<file path="src/rtl/poll_entry_buffer.sv">
// poll_entry_buffer: N-slot request buffer that presents its occupied slots to a poll_function
// arbiter and drains the granted slot. Define POLL_BUF_ERR_CHK_EN to add a sticky grant-error flag.
module poll_entry_buffer #(
  parameter int ENTRIES_NUM = 4,
  parameter int DATA_WIDTH  = 32,
  localparam int IDX_WIDTH  = (ENTRIES_NUM == 1) ? 1 : $clog2(ENTRIES_NUM),
  localparam int CNT_WIDTH  = $clog2(ENTRIES_NUM + 1)
) (
  input  logic                   clk,
  input  logic                   rst,
  input  logic                   in_valid,
  output logic                   in_ready,
  input  logic [DATA_WIDTH-1:0]  in_data,
  output logic [ENTRIES_NUM-1:0] pend_vec,
  input  logic                   grant_found,
  input  logic [ENTRIES_NUM-1:0] grant_entry,
  input  logic [IDX_WIDTH-1:0]   grant_index,
  output logic                   upd,
  output logic                   out_valid,
  input  logic                   out_ready,
  output logic [DATA_WIDTH-1:0]  out_data,
  output logic [IDX_WIDTH-1:0]   out_index,
  output logic [CNT_WIDTH-1:0]   count
`ifdef POLL_BUF_ERR_CHK_EN
  ,
  output logic                   err
`endif
);

  // Handshakes: a transfer happens on a rising edge where valid & ready are both 1; valid never
  // depends on ready of the same port, and ready/valid may be dropped freely between transfers.

  logic [ENTRIES_NUM-1:0] valid_q, valid_d;
  logic [DATA_WIDTH-1:0]  data_q [ENTRIES_NUM];
  logic [DATA_WIDTH-1:0]  data_d [ENTRIES_NUM];
  logic [CNT_WIDTH-1:0]   count_q, count_d;
  logic [ENTRIES_NUM-1:0] free_vec;
  logic [ENTRIES_NUM-1:0] alloc_oh;
  logic [ENTRIES_NUM-1:0] deq_mask;
  logic                   wr_en;
  logic                   deq_en;
  logic                   grant_legal;

  // Allocation looks only at pre-edge occupancy, so a slot freed this cycle is not reused yet.
  always_comb begin
    free_vec = ~valid_q;
    alloc_oh = free_vec & (~free_vec + ENTRIES_NUM'(1));
    in_ready = |free_vec;
    wr_en    = in_valid & in_ready;
  end

  always_comb begin
    grant_legal = grant_found & (|grant_entry) & ~(|(grant_entry & ~valid_q));
    out_valid   = grant_legal;
    upd         = grant_legal & out_ready;
    deq_en      = upd;
    deq_mask    = deq_en ? grant_entry : '0;
  end

  always_comb begin
    out_data = '0;
    for (int i = 0; i < ENTRIES_NUM; i++) begin
      out_data = out_data | (data_q[i] & {DATA_WIDTH{grant_entry[i]}});
    end
  end

  assign out_index = grant_index;
  assign pend_vec  = valid_q;
  assign count     = count_q;

  always_comb begin
    valid_d = (valid_q & ~deq_mask) | (wr_en ? alloc_oh : '0);
    case ({wr_en, deq_en})
      2'b10:   count_d = count_q + CNT_WIDTH'(1);
      2'b01:   count_d = count_q - CNT_WIDTH'(1);
      default: count_d = count_q;
    endcase
  end

  always_comb begin
    for (int i = 0; i < ENTRIES_NUM; i++) begin
      data_d[i] = (wr_en && alloc_oh[i]) ? in_data : data_q[i];
    end
  end

  always_ff @(posedge clk or posedge rst) begin
    if (rst) begin
      valid_q <= '0;
      count_q <= '0;
    end else begin
      valid_q <= valid_d;
      count_q <= count_d;
    end
  end

  // Payload storage carries no reset; occupancy alone decides what is meaningful.
  always_ff @(posedge clk) begin
    for (int i = 0; i < ENTRIES_NUM; i++) begin
      data_q[i] <= data_d[i];
    end
  end

`ifdef POLL_BUF_ERR_CHK_EN
  logic err_q, err_d;
  logic grant_onehot;

  always_comb begin
    grant_onehot = (grant_entry != '0) &&
                   ((grant_entry & (grant_entry - ENTRIES_NUM'(1))) == '0);
    err_d        = err_q | (grant_found & (~grant_onehot | (|(grant_entry & ~valid_q))));
  end

  always_ff @(posedge clk or posedge rst) begin
    if (rst) err_q <= 1'b0;
    else     err_q <= err_d;
  end

  assign err = err_q;
`endif

endmodule
</file>
<file path="config.mk">
export PLATFORM = ihp-sg13g2
export DESIGN_NAME = poll_entry_buffer
export DESIGN_NICKNAME = d
export VERILOG_FILES = /design/src/rtl/poll_entry_buffer.sv
export SDC_FILE = /design/constraint.sdc
export NUM_CORES = 1
export LEC_CHECK = 0
export BUFFER_PORTS_ARGS = -buffer_cell sg13g2_buf_2
export CORE_MARGIN = 20
export CORE_UTILIZATION = 41
export DETAILED_ROUTE_END_ITERATION = 12
export PLACE_DENSITY_LB_ADDON = 0.1
export SYNTH_ARGS = -nofsm -noshare
export SYNTH_HDL_FRONTEND = slang
export SYNTH_SLANG_ARGS = --single-unit
</file>
<file path="constraint.sdc">
create_clock -name clk -period 1.25 [get_ports clk]
set_input_delay 0.1875 -clock clk [delete_from_list [all_inputs] [get_ports clk]]
set_output_delay 0.1875 -clock clk [all_outputs]
set_load 0.005 [all_outputs]
</file>
==> out/results.txt, run 1 <==
Status -> complete, but fails checks
Failing checks -> max-fanout violations
Sequential Power Share -> 0.516
First-pass GRT wire length -> 31600 um
Post-route ant nets -> 0
Complex-gate fraction of the synthesized area -> 0.0696
Setup Viol. Count Final -> 0
Crit. Startpoint -> pend_vec[0]$_DFF_PP0_
Min-Delay Path Class -> in -> reg
Xor/xnor cell area share of the yosys netlist -> 0.00545
Last element of the critical path -> upd
Vias in the first global route -> 4538
Busiest grt layer -> Metal2
Library cells used by synthesis -> 24
Final clock skew -> 6.25 ps
Worst endpoint required time -> 1060 ps
I/O Pins -> 87
Vias -> 3997
Max-fanout violation count -> 1
Peak Freq -> 835 MHz
Drt drc -> 0
Total power divided by cell area -> 1330 nW/um^2
Metal4 Usage GRT -> 0.000220
Critical Path Sink Type -> output pin
Final WS setup -> 51.9 ps
GR Overflow Total -> 0
Pre-antenna DRT Iters -> 4
Net Sw Power -> 3.68 mW
Input/output buffers -> 82
R2r setup slk -> 90 ps
Core ar. -> 24900 um^2
GPL Wtd Cong -> 0.507
Total die area -> 40500 um^2
Post-Place Cell Area -> 12400 um^2
Seq/Total Area, Yosys -> 0.620
Slew HR -> 0.907
Non-Filler Instances -> 717
Cells after Synth -> 434
Avg Cell Area, Syn -> 24.6 um^2
Diode count -> 0
Mux contribution to synthesized area -> 0.221
Final instance area -> 14000 um^2
Final nets -> 755
Pin count of the biggest net entering global routing -> 17
Post-place setup slack -> 49.5 ps
Vias per inst -> 5.57
Cell Int Power -> 14.9 mW
Leakage -> 786 nW
Worst Max-Slew Pin Slew -> 233 ps
Routed wire length -> 20400 um
Fraction of layout instances using a drive strength above 1 -> 0.223
Clock buffer depth -> 3
Hold_ws -> 36.2 ps
Synth Warn # -> 1
Total CTS buffers -> 49
Max-slew violation count -> 0
Simple-gate share of the synthesized area -> 0.0441
Fill cells -> 1307
Clock sinks -> 135
Peak VDD IR -> 22.5 mV
CTS H-tree lvls -> 5
Hold Buf Count CTS -> 0
Root buffer cell -> buf_8
FF-to-FF Start -> pend_vec[0]$_DFF_PP0_
Total track usage -> 0.0697
RSZ-0062 raised after global routing -> yes
Post-synthesis register bit count -> 135
Post-synthesis cell area -> 10700 um^2
Worst setup SP type -> flip-flop
Dpl cells -> 654
Worst reg-to-reg path cell count -> 6
Final min period -> 1200 ps
Num rows -> 41
Drt wl/cell -> 28.5 um
Critical path class -> reg -> out
TritonCTS clock tree -> done
Fin crit share -> 0.958
Crit path max fanout -> 5
Worst-Skew Late Latency -> 370 ps
# Taps -> 0
Die Height -> 201 um
Post-detail-place hpwl -> 15300 um
Clock-pin slew on the worst setup and hold paths -> 30 ps
Iter 0 DRT Violations -> 114
Metal3 usage -> 0.116
WP data arrival -> 1010 ps
Largest family of logic cells by synthesized area -> multiplexers
GR Util Metal2 -> 0.168
Die span in x -> 201 um
Reg2reg end -> data_q[2][7]$_DFFE_PP_
Switch share -> 0.198
Initial core utilization -> 0.428
Clock share of power -> 0.290
Max Cap Violations -> 0
Antenna violations before repair -> 0
Final Hold Fails -> 0
Layout area overhead -> 31.4%
Comb power frac -> 0.194
[critical path: stages, from the launching register on]
cell and delay [ps]:
dfrbpq_2 200, nand2b_1 80, nand3_1 120, nor3_2 130
buf_2 110
[logic make-up after synthesis]
kind of cell / after synthesis
other cells: 1
xor+xnor: 4
flops: 135
compound gates: 68
mux: 130
buf+inv: 38
simple gates: 58
[synthesized netlist by cell type]
master	count	area share
a21o_1	3	0.0036
a21oi_1	1	0.00085
a22oi_1	64	0.065
buf_1	15	0.010
buf_2	9	0.0077
buf_4	6	0.0082
buf_8	5	0.011
dfrbpq_1	135	0.62
inv_1	3	0.0015
mux2_1	130	0.22
nand2_1	38	0.026
nand2_2	1	0.0010
nand2b_1	5	0.0043
nand3_1	3	0.0026
nand4_1	2	0.0020
nor2_1	3	0.0020
nor2b_1	1	0.00085
nor3_1	2	0.0017
nor3_2	1	0.0015
or2_1	1	0.00085
or4_1	1	0.0014
tiehi	1	0.00068
xnor2_1	3	0.0041
xor2_1	1	0.0014
[power groups by stage]
stage	sequential (mW)	clock, mW	combinational, mW
finish	9.60	5.40	3.61
global route	9.79	5.70	3.98
CTS	9.63	5.46	3.64
detailed placement	9.66	0	3.59
global placement	9.59	0	3.53
floorplan	9.39	0	2.46
[through the flow]
stage	TNS, ps	power (mW)	utilization
5_1_grt	-40.3	19.5	0.562
3_3_place_gp	0	13.1	0.498
3_5_place_dp	0	13.3	0.498
6_report	0	18.6	0.562
4_1_cts	0	18.7	0.560
2_1_floorplan	0	11.9	-
[routing by layer]
metal / routed length [um] / vias to the layer above
Metal5: 4 / -
Metal4: 131 / 2
Metal3: 9320 / 47
Metal2: 11000 / 1826
Metal1: - / 2122
[registers in the layout (all words and copies together), names as in the netlist]
register	cells
pend_vec	4
count	3
data_q	128
[cell usage in the layout (no fill, tap or decap)]
cell      instances
a21oi_1           1
mux2_1          130
nand2b_1          5
a22oi_1          64
or2_1             1
nor3_1            2
nor2_2            1
nor2_1            2
tiehi           128
buf_1            30
nand2_1          38
buf_16           16
nand3_1           3
nand2_2           1
xor2_1            1
dfrbpq_1        132
or4_1             1
a21o_1            3
nor3_2            1
buf_8            38
nand4_1           2
inv_1            10
buf_2            94
xnor2_1           3
buf_4             6
nor2b_1           1
dfrbpq_2          3
[worst min-delay path by stage]
stage | slack (ps) | start | cells past startpoint | to
6_report | 40 | in_data[6] | 2 | data_q[2][6]$_DFFE_PP_
5_1_grt | 5 | in_data[29] | 2 | data_q[0][29]$_DFFE_PP_
4_1_cts | 20 | in_data[10] | 2 | data_q[1][10]$_DFFE_PP_
3_5_place_dp | 280 | count[2]$_DFFE_PP0P_ | 1 | count[2]$_DFFE_PP0P_
3_3_place_gp | 270 | count[2]$_DFFE_PP0P_ | 1 | count[2]$_DFFE_PP0P_
2_1_floorplan | 270 | count[2]$_DFFE_PP0P_ | 1 | count[2]$_DFFE_PP0P_
[layout make-up]
cell class,count,area [um^2],area share
clock buffers,49,1500,0.107
clock inverters,7,38.1,0.00272
inverters,3,16.3,0.00117
multi-input cells,260,3630,0.259
flip-flops and latches,135,6620,0.472
tie cells,128,929,0.0663
repair buffers,135,1280,0.0910
[what timing repair did]
item / 4_1_cts / 5_1_grt
pin swaps: 4 / 3
gates resized for setup: 3 / 4
setup buffers: 1 / 6
endpoints found under the setup margin: 2 / 10
cloned: 0 / 0
Note: power is estimated with default switching activity, not from simulation.
==> inputs of run 2 (changes only) <==
==> constraint.sdc (replaced) <==
create_clock -name clk -period 1.25 [get_ports clk]
set_input_delay 0.125 -clock clk [delete_from_list [all_inputs] [get_ports clk]]
set_output_delay 0.125 -clock clk [all_outputs]
set_load 0.005 [all_outputs]
==> run 2 against run 1 <==
Net effect:
- the run still ends with max-fanout violations unresolved
- clock skew decreased by 1.8 ps
- first-iteration DRC count increased by 51%
- register-to-register slack about the same
- final cell count increased by 4.3%
- cell area increased by 3.5%
- total power about the same
- non-clock buffer count increased by 31
- wire length increased by 0.11%
- critical path type unchanged
- critical endpoint unchanged
- largest cell class unchanged
==> out/results.txt, run 2 (same netlist as run 1, synthesis figures left out) <==
Antenna violations before repair -> 0
Final nets -> 786
Peak Freq -> 860 MHz
Final Hold Fails -> 0
Worst-Skew Late Latency -> 370 ps
Failing checks -> max-fanout violations
Critical path class -> reg -> out
Status -> complete, but fails checks
Clock buffer depth -> 3
Design Power -> 18.6 mW
Crit path max fanout -> 6
# Taps -> 0
Clock-pin slew on the worst setup and hold paths -> 20 ps
Final clock skew -> 4.43 ps
Input/output buffers -> 82
Clock sinks -> 135
Die span in x -> 201 um
Drt drc -> 0
Vias in the first global route -> 4550
First-pass GRT wire length -> 31500 um
Drt wl/cell -> 27.4 um
CTS H-tree lvls -> 5
Post-Place Cell Area -> 12400 um^2
Core ar. -> 24900 um^2
Most frequent cells in the layout -> dfrbpq_1 (135), mux2_1 (130), tiehi (128), buf_2 (98), a22oi_1 (64)
TritonCTS clock tree -> done
Fin crit share -> 0.930
Num rows -> 41
Leakage -> 763 nW
RSZ-0062 raised after global routing -> yes
WP data arrival -> 1040 ps
I/O Pins -> 87
Final min period -> 1160 ps
Max FFs per register -> 128
Final instance area -> 14500 um^2
Total power divided by cell area -> 1280 nW/um^2
Setup Viol. Count Final -> 0
GR Overflow Total -> 0
Worst Max-Slew Pin Slew -> 224 ps
Min-Delay Path Class -> in -> reg
Root buffer cell -> buf_8
Vias per inst -> 5.36
Initial core utilization -> 0.428
Layout area overhead -> 36.1%
Max-fanout violation count -> 1
Total die area -> 40500 um^2
Routed wire length -> 20500 um
Total CTS buffers -> 49
Post-route ant nets -> 0
Worst-path cell chain -> nand2b_1 > nand3_1 > nor3_2 > buf_2
Max-slew violation count -> 0
Peak VDD IR -> 12.9 mV
Pin count of the biggest net entering global routing -> 17
CP peak stage delay -> 230 ps
Setup TNS -> 0 ps
GPL Wtd Cong -> 0.509
Worst setup SP type -> flip-flop
Die Height -> 201 um
Worst endpoint required time -> 1120 ps
Fill cells -> 1289
Biggest register -> data_q
Max Cap Violations -> 0
Iter 0 DRT Violations -> 172
Vias -> 4010
Slowest-stage cell, CP -> dfrbpq_1
Pre-antenna DRT Iters -> 4
Critical Path Sink Type -> output pin
Slew HR -> 0.911
Post-detail-place hpwl -> 15000 um
Diode count -> 0
Total track usage -> 0.0693
Commonest non-fill, non-tap cell in the layout -> dfrbpq_1
Fraction of layout instances using a drive strength above 1 -> 0.209
==> run 2: changes by cell type in the layout (fill, tap and decap cells not counted), sizes merged <==
cell and delta:
buf -1, dlygate4sd3 +32
==> run 2: worst paths after layout <==
kind	from	endpoint	slack [ps]	depth (start not counted)
min in group asynchronous	rst	pend_vec[3]$_DFF_PP0_	130	2
worst max-delay path	pend_vec[1]$_DFF_PP0_	upd	90	4
max in group asynchronous	rst	pend_vec[0]$_DFF_PP0_	1100	2
worst min-delay path	in_valid	count[0]$_DFFE_PP0P_	70	4
worst min register to register	count[2]$_DFFE_PP0P_	count[2]$_DFFE_PP0P_	280	1
worst max register to register	pend_vec[1]$_DFF_PP0_	pend_vec[2]$_DFF_PP0_	90	7
==> run 2: worst max-delay path: cells and delay by family (launching register included) <==
kind / cells / cell delay, ps
buffers and inverters: 1 / 100
AND/OR/NAND/NOR: 3 / 340
flip-flops: 1 / 230
==> run 2: per-layer routing <==
metal | wire length, um | up-vias | GRT usage
Metal5 | 0 | - | 0
Metal1 | - | 2190 | -
Metal2 | 11400 | 1789 | 0.170
Metal3 | 8940 | 31 | 0.113
Metal4 | 129 | 0 | 0.000220
==> run 2: what timing repair did <==
action | 4_1_cts | 5_1_grt
resized for setup | 0 | 1
pin swaps | 1 | 1
hold buffers | 32 | 0
setup endpoints to repair | 1 | 4
setup buffers | 1 | 3
endpoints found under the hold margin | 128 | 0
==> run 2: layout make-up <==
type | count | area (um^2) | area share
Tie cell | 128 | 929 | 0.0640
Multi-Input combinational cell | 260 | 3630 | 0.250
Clock inverter | 7 | 38.1 | 0.00263
Sequential cell | 135 | 6610 | 0.456
Clock buffer | 49 | 1500 | 0.104
Timing Repair Buffer | 166 | 1780 | 0.123
Inverter | 3 | 16.3 | 0.00113
==> run 2: through the flow <==
stage	utilization	std cells	hold WS (ps)	setup WS [ps]
floorplan	-	561	254	258
global placement	0.498	656	250	85.7
detailed placement	0.498	656	250	75.0
CTS	0.581	745	42.1	39.0
global route	0.582	748	77.1	-11.0
finish	0.582	748	67.7	87.3
==> run 2: power breakdown <==
group | total, mW | internal [mW] | switching [mW]
clock network | 5.38 | 3.80 | 1.57
registers | 9.60 | 8.85 | 0.752
logic | 3.64 | 2.32 | 1.33
total | 18.6 | 15.0 | 3.65
==> inputs of run 3 (changes only) <==
==> constraint.sdc (replaced) <==
create_clock -name clk -period 1.31 [get_ports clk]
set_input_delay 0.131 -clock clk [delete_from_list [all_inputs] [get_ports clk]]
set_output_delay 0.131 -clock clk [all_outputs]
set_load 0.005 [all_outputs]
==> run 3 against run 2 <==
Net effect:
- the run still ends with max-fanout violations unresolved
- count of clock-buffer cells in the layout unchanged
- largest power group unchanged
- hold slack got worse by 6.2 ps
- highest routed layer unchanged
- largest cell class unchanged
- sequential share of layout area is 0.21 points higher
- non-clock buffer count decreased by 4
- total power is 5.1% lower
- global-route usage about the same
- clock skew down 1.7 ps
- sequential power fell by 4.6%
- final cell count decreased by 0.53%
==> out/results.txt, run 3 (same netlist as run 1, synthesis figures left out) <==
R2r setup slk -> 110 ps
Vias -> 4003
Clock buffer depth -> 3
Metal2 Wirelength -> 11200 um
First-pass GRT wire length -> 31500 um
FF-to-FF Start -> pend_vec[0]$_DFF_PP0_
Peak VDD IR -> 14.2 mV
Post-route ant nets -> 0
Status -> complete, but fails checks
Crit. Startpoint -> pend_vec[0]$_DFF_PP0_
Total die area -> 40500 um^2
Final Hold Fails -> 0
Critical path class -> reg -> reg
Total power divided by cell area -> 1220 nW/um^2
Initial core utilization -> 0.428
GR Overflow Total -> 0
CTS H-tree lvls -> 5
Max-fanout violation count -> 1
Min-Delay Path Class -> in -> reg
Flip-flop and latch area -> 6610 um^2
Clock sinks -> 135
Diode count -> 0
Util after Layout -> 0.580
Post-Place Cell Area -> 12400 um^2
Root buffer cell -> buf_8
Iter 0 DRT Violations -> 153
Max Cap Violations -> 0
Fill cells -> 1273
Failing checks -> max-fanout violations
Routed wire length -> 20200 um
Fraction of layout instances using a drive strength above 1 -> 0.208
Total CTS buffers -> 49
Layout area overhead -> 35.4%
Worst Max-Slew Pin Slew -> 276 ps
Crit path max fanout -> 8
Critical Path Sink Type -> flip-flop
Input/output buffers -> 82
Metal3 wire length -> 8940 um
Post-detail-place hpwl -> 15100 um
Setup Viol. Count Final -> 0
WL Metal4 -> 52 um
Leakage -> 770 nW
I/O Pins -> 87
Final nets -> 782
Final instance area -> 14400 um^2
Reg2reg end -> data_q[2][21]$_DFFE_PP_
Vias per inst -> 5.38
Max-slew violation count -> 0
# Taps -> 0
Worst-Skew Late Latency -> 360 ps
Final min period -> 1200 ps
Biggest register -> data_q
Worst reg-to-reg path cell count -> 5
Vias in the first global route -> 4615
Max FFs per register -> 128
Hold_sp -> grant_entry[0]
Design Power -> 17.7 mW
Fin crit share -> 0.918
RSZ-0062 raised after global routing -> no
Worst endpoint required time -> 1560 ps
Num rows -> 41
Final clock skew -> 2.73 ps
Most frequent cells in the layout -> dfrbpq_1 (135), mux2_1 (130), tiehi (128), buf_2 (97), a22oi_1 (64)
Multi-input combinational cell area -> 3630 um^2
Drt wl/cell -> 27.1 um
TritonCTS clock tree -> done
Peak Freq -> 832 MHz
Pre-antenna DRT Iters -> 4
Setup TNS -> 0 ps
WP data arrival -> 1450 ps
GPL Wtd Cong -> 0.506
Commonest non-fill, non-tap cell in the layout -> dfrbpq_1
Core ar. -> 24900 um^2
Total track usage -> 0.0690
Hold Path End -> pend_vec[0]$_DFF_PP0_
Drt drc -> 0
Die span in x -> 201 um
Clock-pin slew on the worst setup and hold paths -> 30 ps
Slew HR -> 0.890
Pin count of the biggest net entering global routing -> 17
Die Height -> 201 um
Antenna violations before repair -> 0
Worst setup SP type -> flip-flop
Hold_ws -> 61.5 ps
Worst hold stages -> 3
-- run 3: changes by cell type in the layout (fill, tap and decap cells not counted) --
cell,change
buf_2,-1
buf_4,+4
buf_8,-4
buf_1,-3
-- run 3: worst max-delay path by stage --
stage,cells after the start,endpoint
2_1_floorplan,6,count[1]$_DFFE_PP0P_
3_3_place_gp,5,data_q[3][2]$_DFFE_PP_
3_5_place_dp,5,data_q[3][8]$_DFFE_PP_
4_1_cts,5,data_q[2][21]$_DFFE_PP_
5_1_grt,5,data_q[3][7]$_DFFE_PP_
6_report,5,data_q[2][21]$_DFFE_PP_
-- run 3: per-stage QoR --
| step | std cells | setup WS [ps] |
|---|---|---|
| 3_3_place_gp | 655 | 99.7 |
| 3_5_place_dp | 655 | 91.2 |
| 6_report | 744 | 107 |
| 2_1_floorplan | 561 | 318 |
| 5_1_grt | 744 | 4.89 |
| 4_1_cts | 744 | 79.7 |
-- run 3: cell type report --
type                    count  share of cell area
clock buffers              49               0.104
clock inverters             7             0.00264
inverters                   3             0.00113
multi-input cells         260               0.251
flip-flops and latches    135               0.458
tie cells                 128              0.0643
repair buffers            162               0.118
-- run 3: worst max-delay path, cell delays in order (launching register included) --
cell and delay (ps):
dfrbpq_1 230, nand2_1 110, nor3_1 190, buf_2 210
buf_4 170, mux2_1 170
-- run 3: metal layers --
layer,share of wire,up-vias,GRT usage
Metal1,-,2173,-
Metal4,0.0026,0,0.000220
Metal3,0.44,18,0.113
Metal2,0.55,1812,0.169
Metal5,0,-,0
-- run 3: timing repair --
item                       CTS  global route
hold buffers                32             0
setup endpoints to repair    1             0
resized for setup            0             0
hold endpoints to repair   128             0
setup buffers                1             0
-- run 3: where the power goes --
part           switching [mW]  total (mW)  internal [mW]
Clock                    1.49        5.12           3.63
Sequential              0.723        9.16           8.44
Combinational            1.24        3.40           2.16
Total                    3.45        17.7           14.2
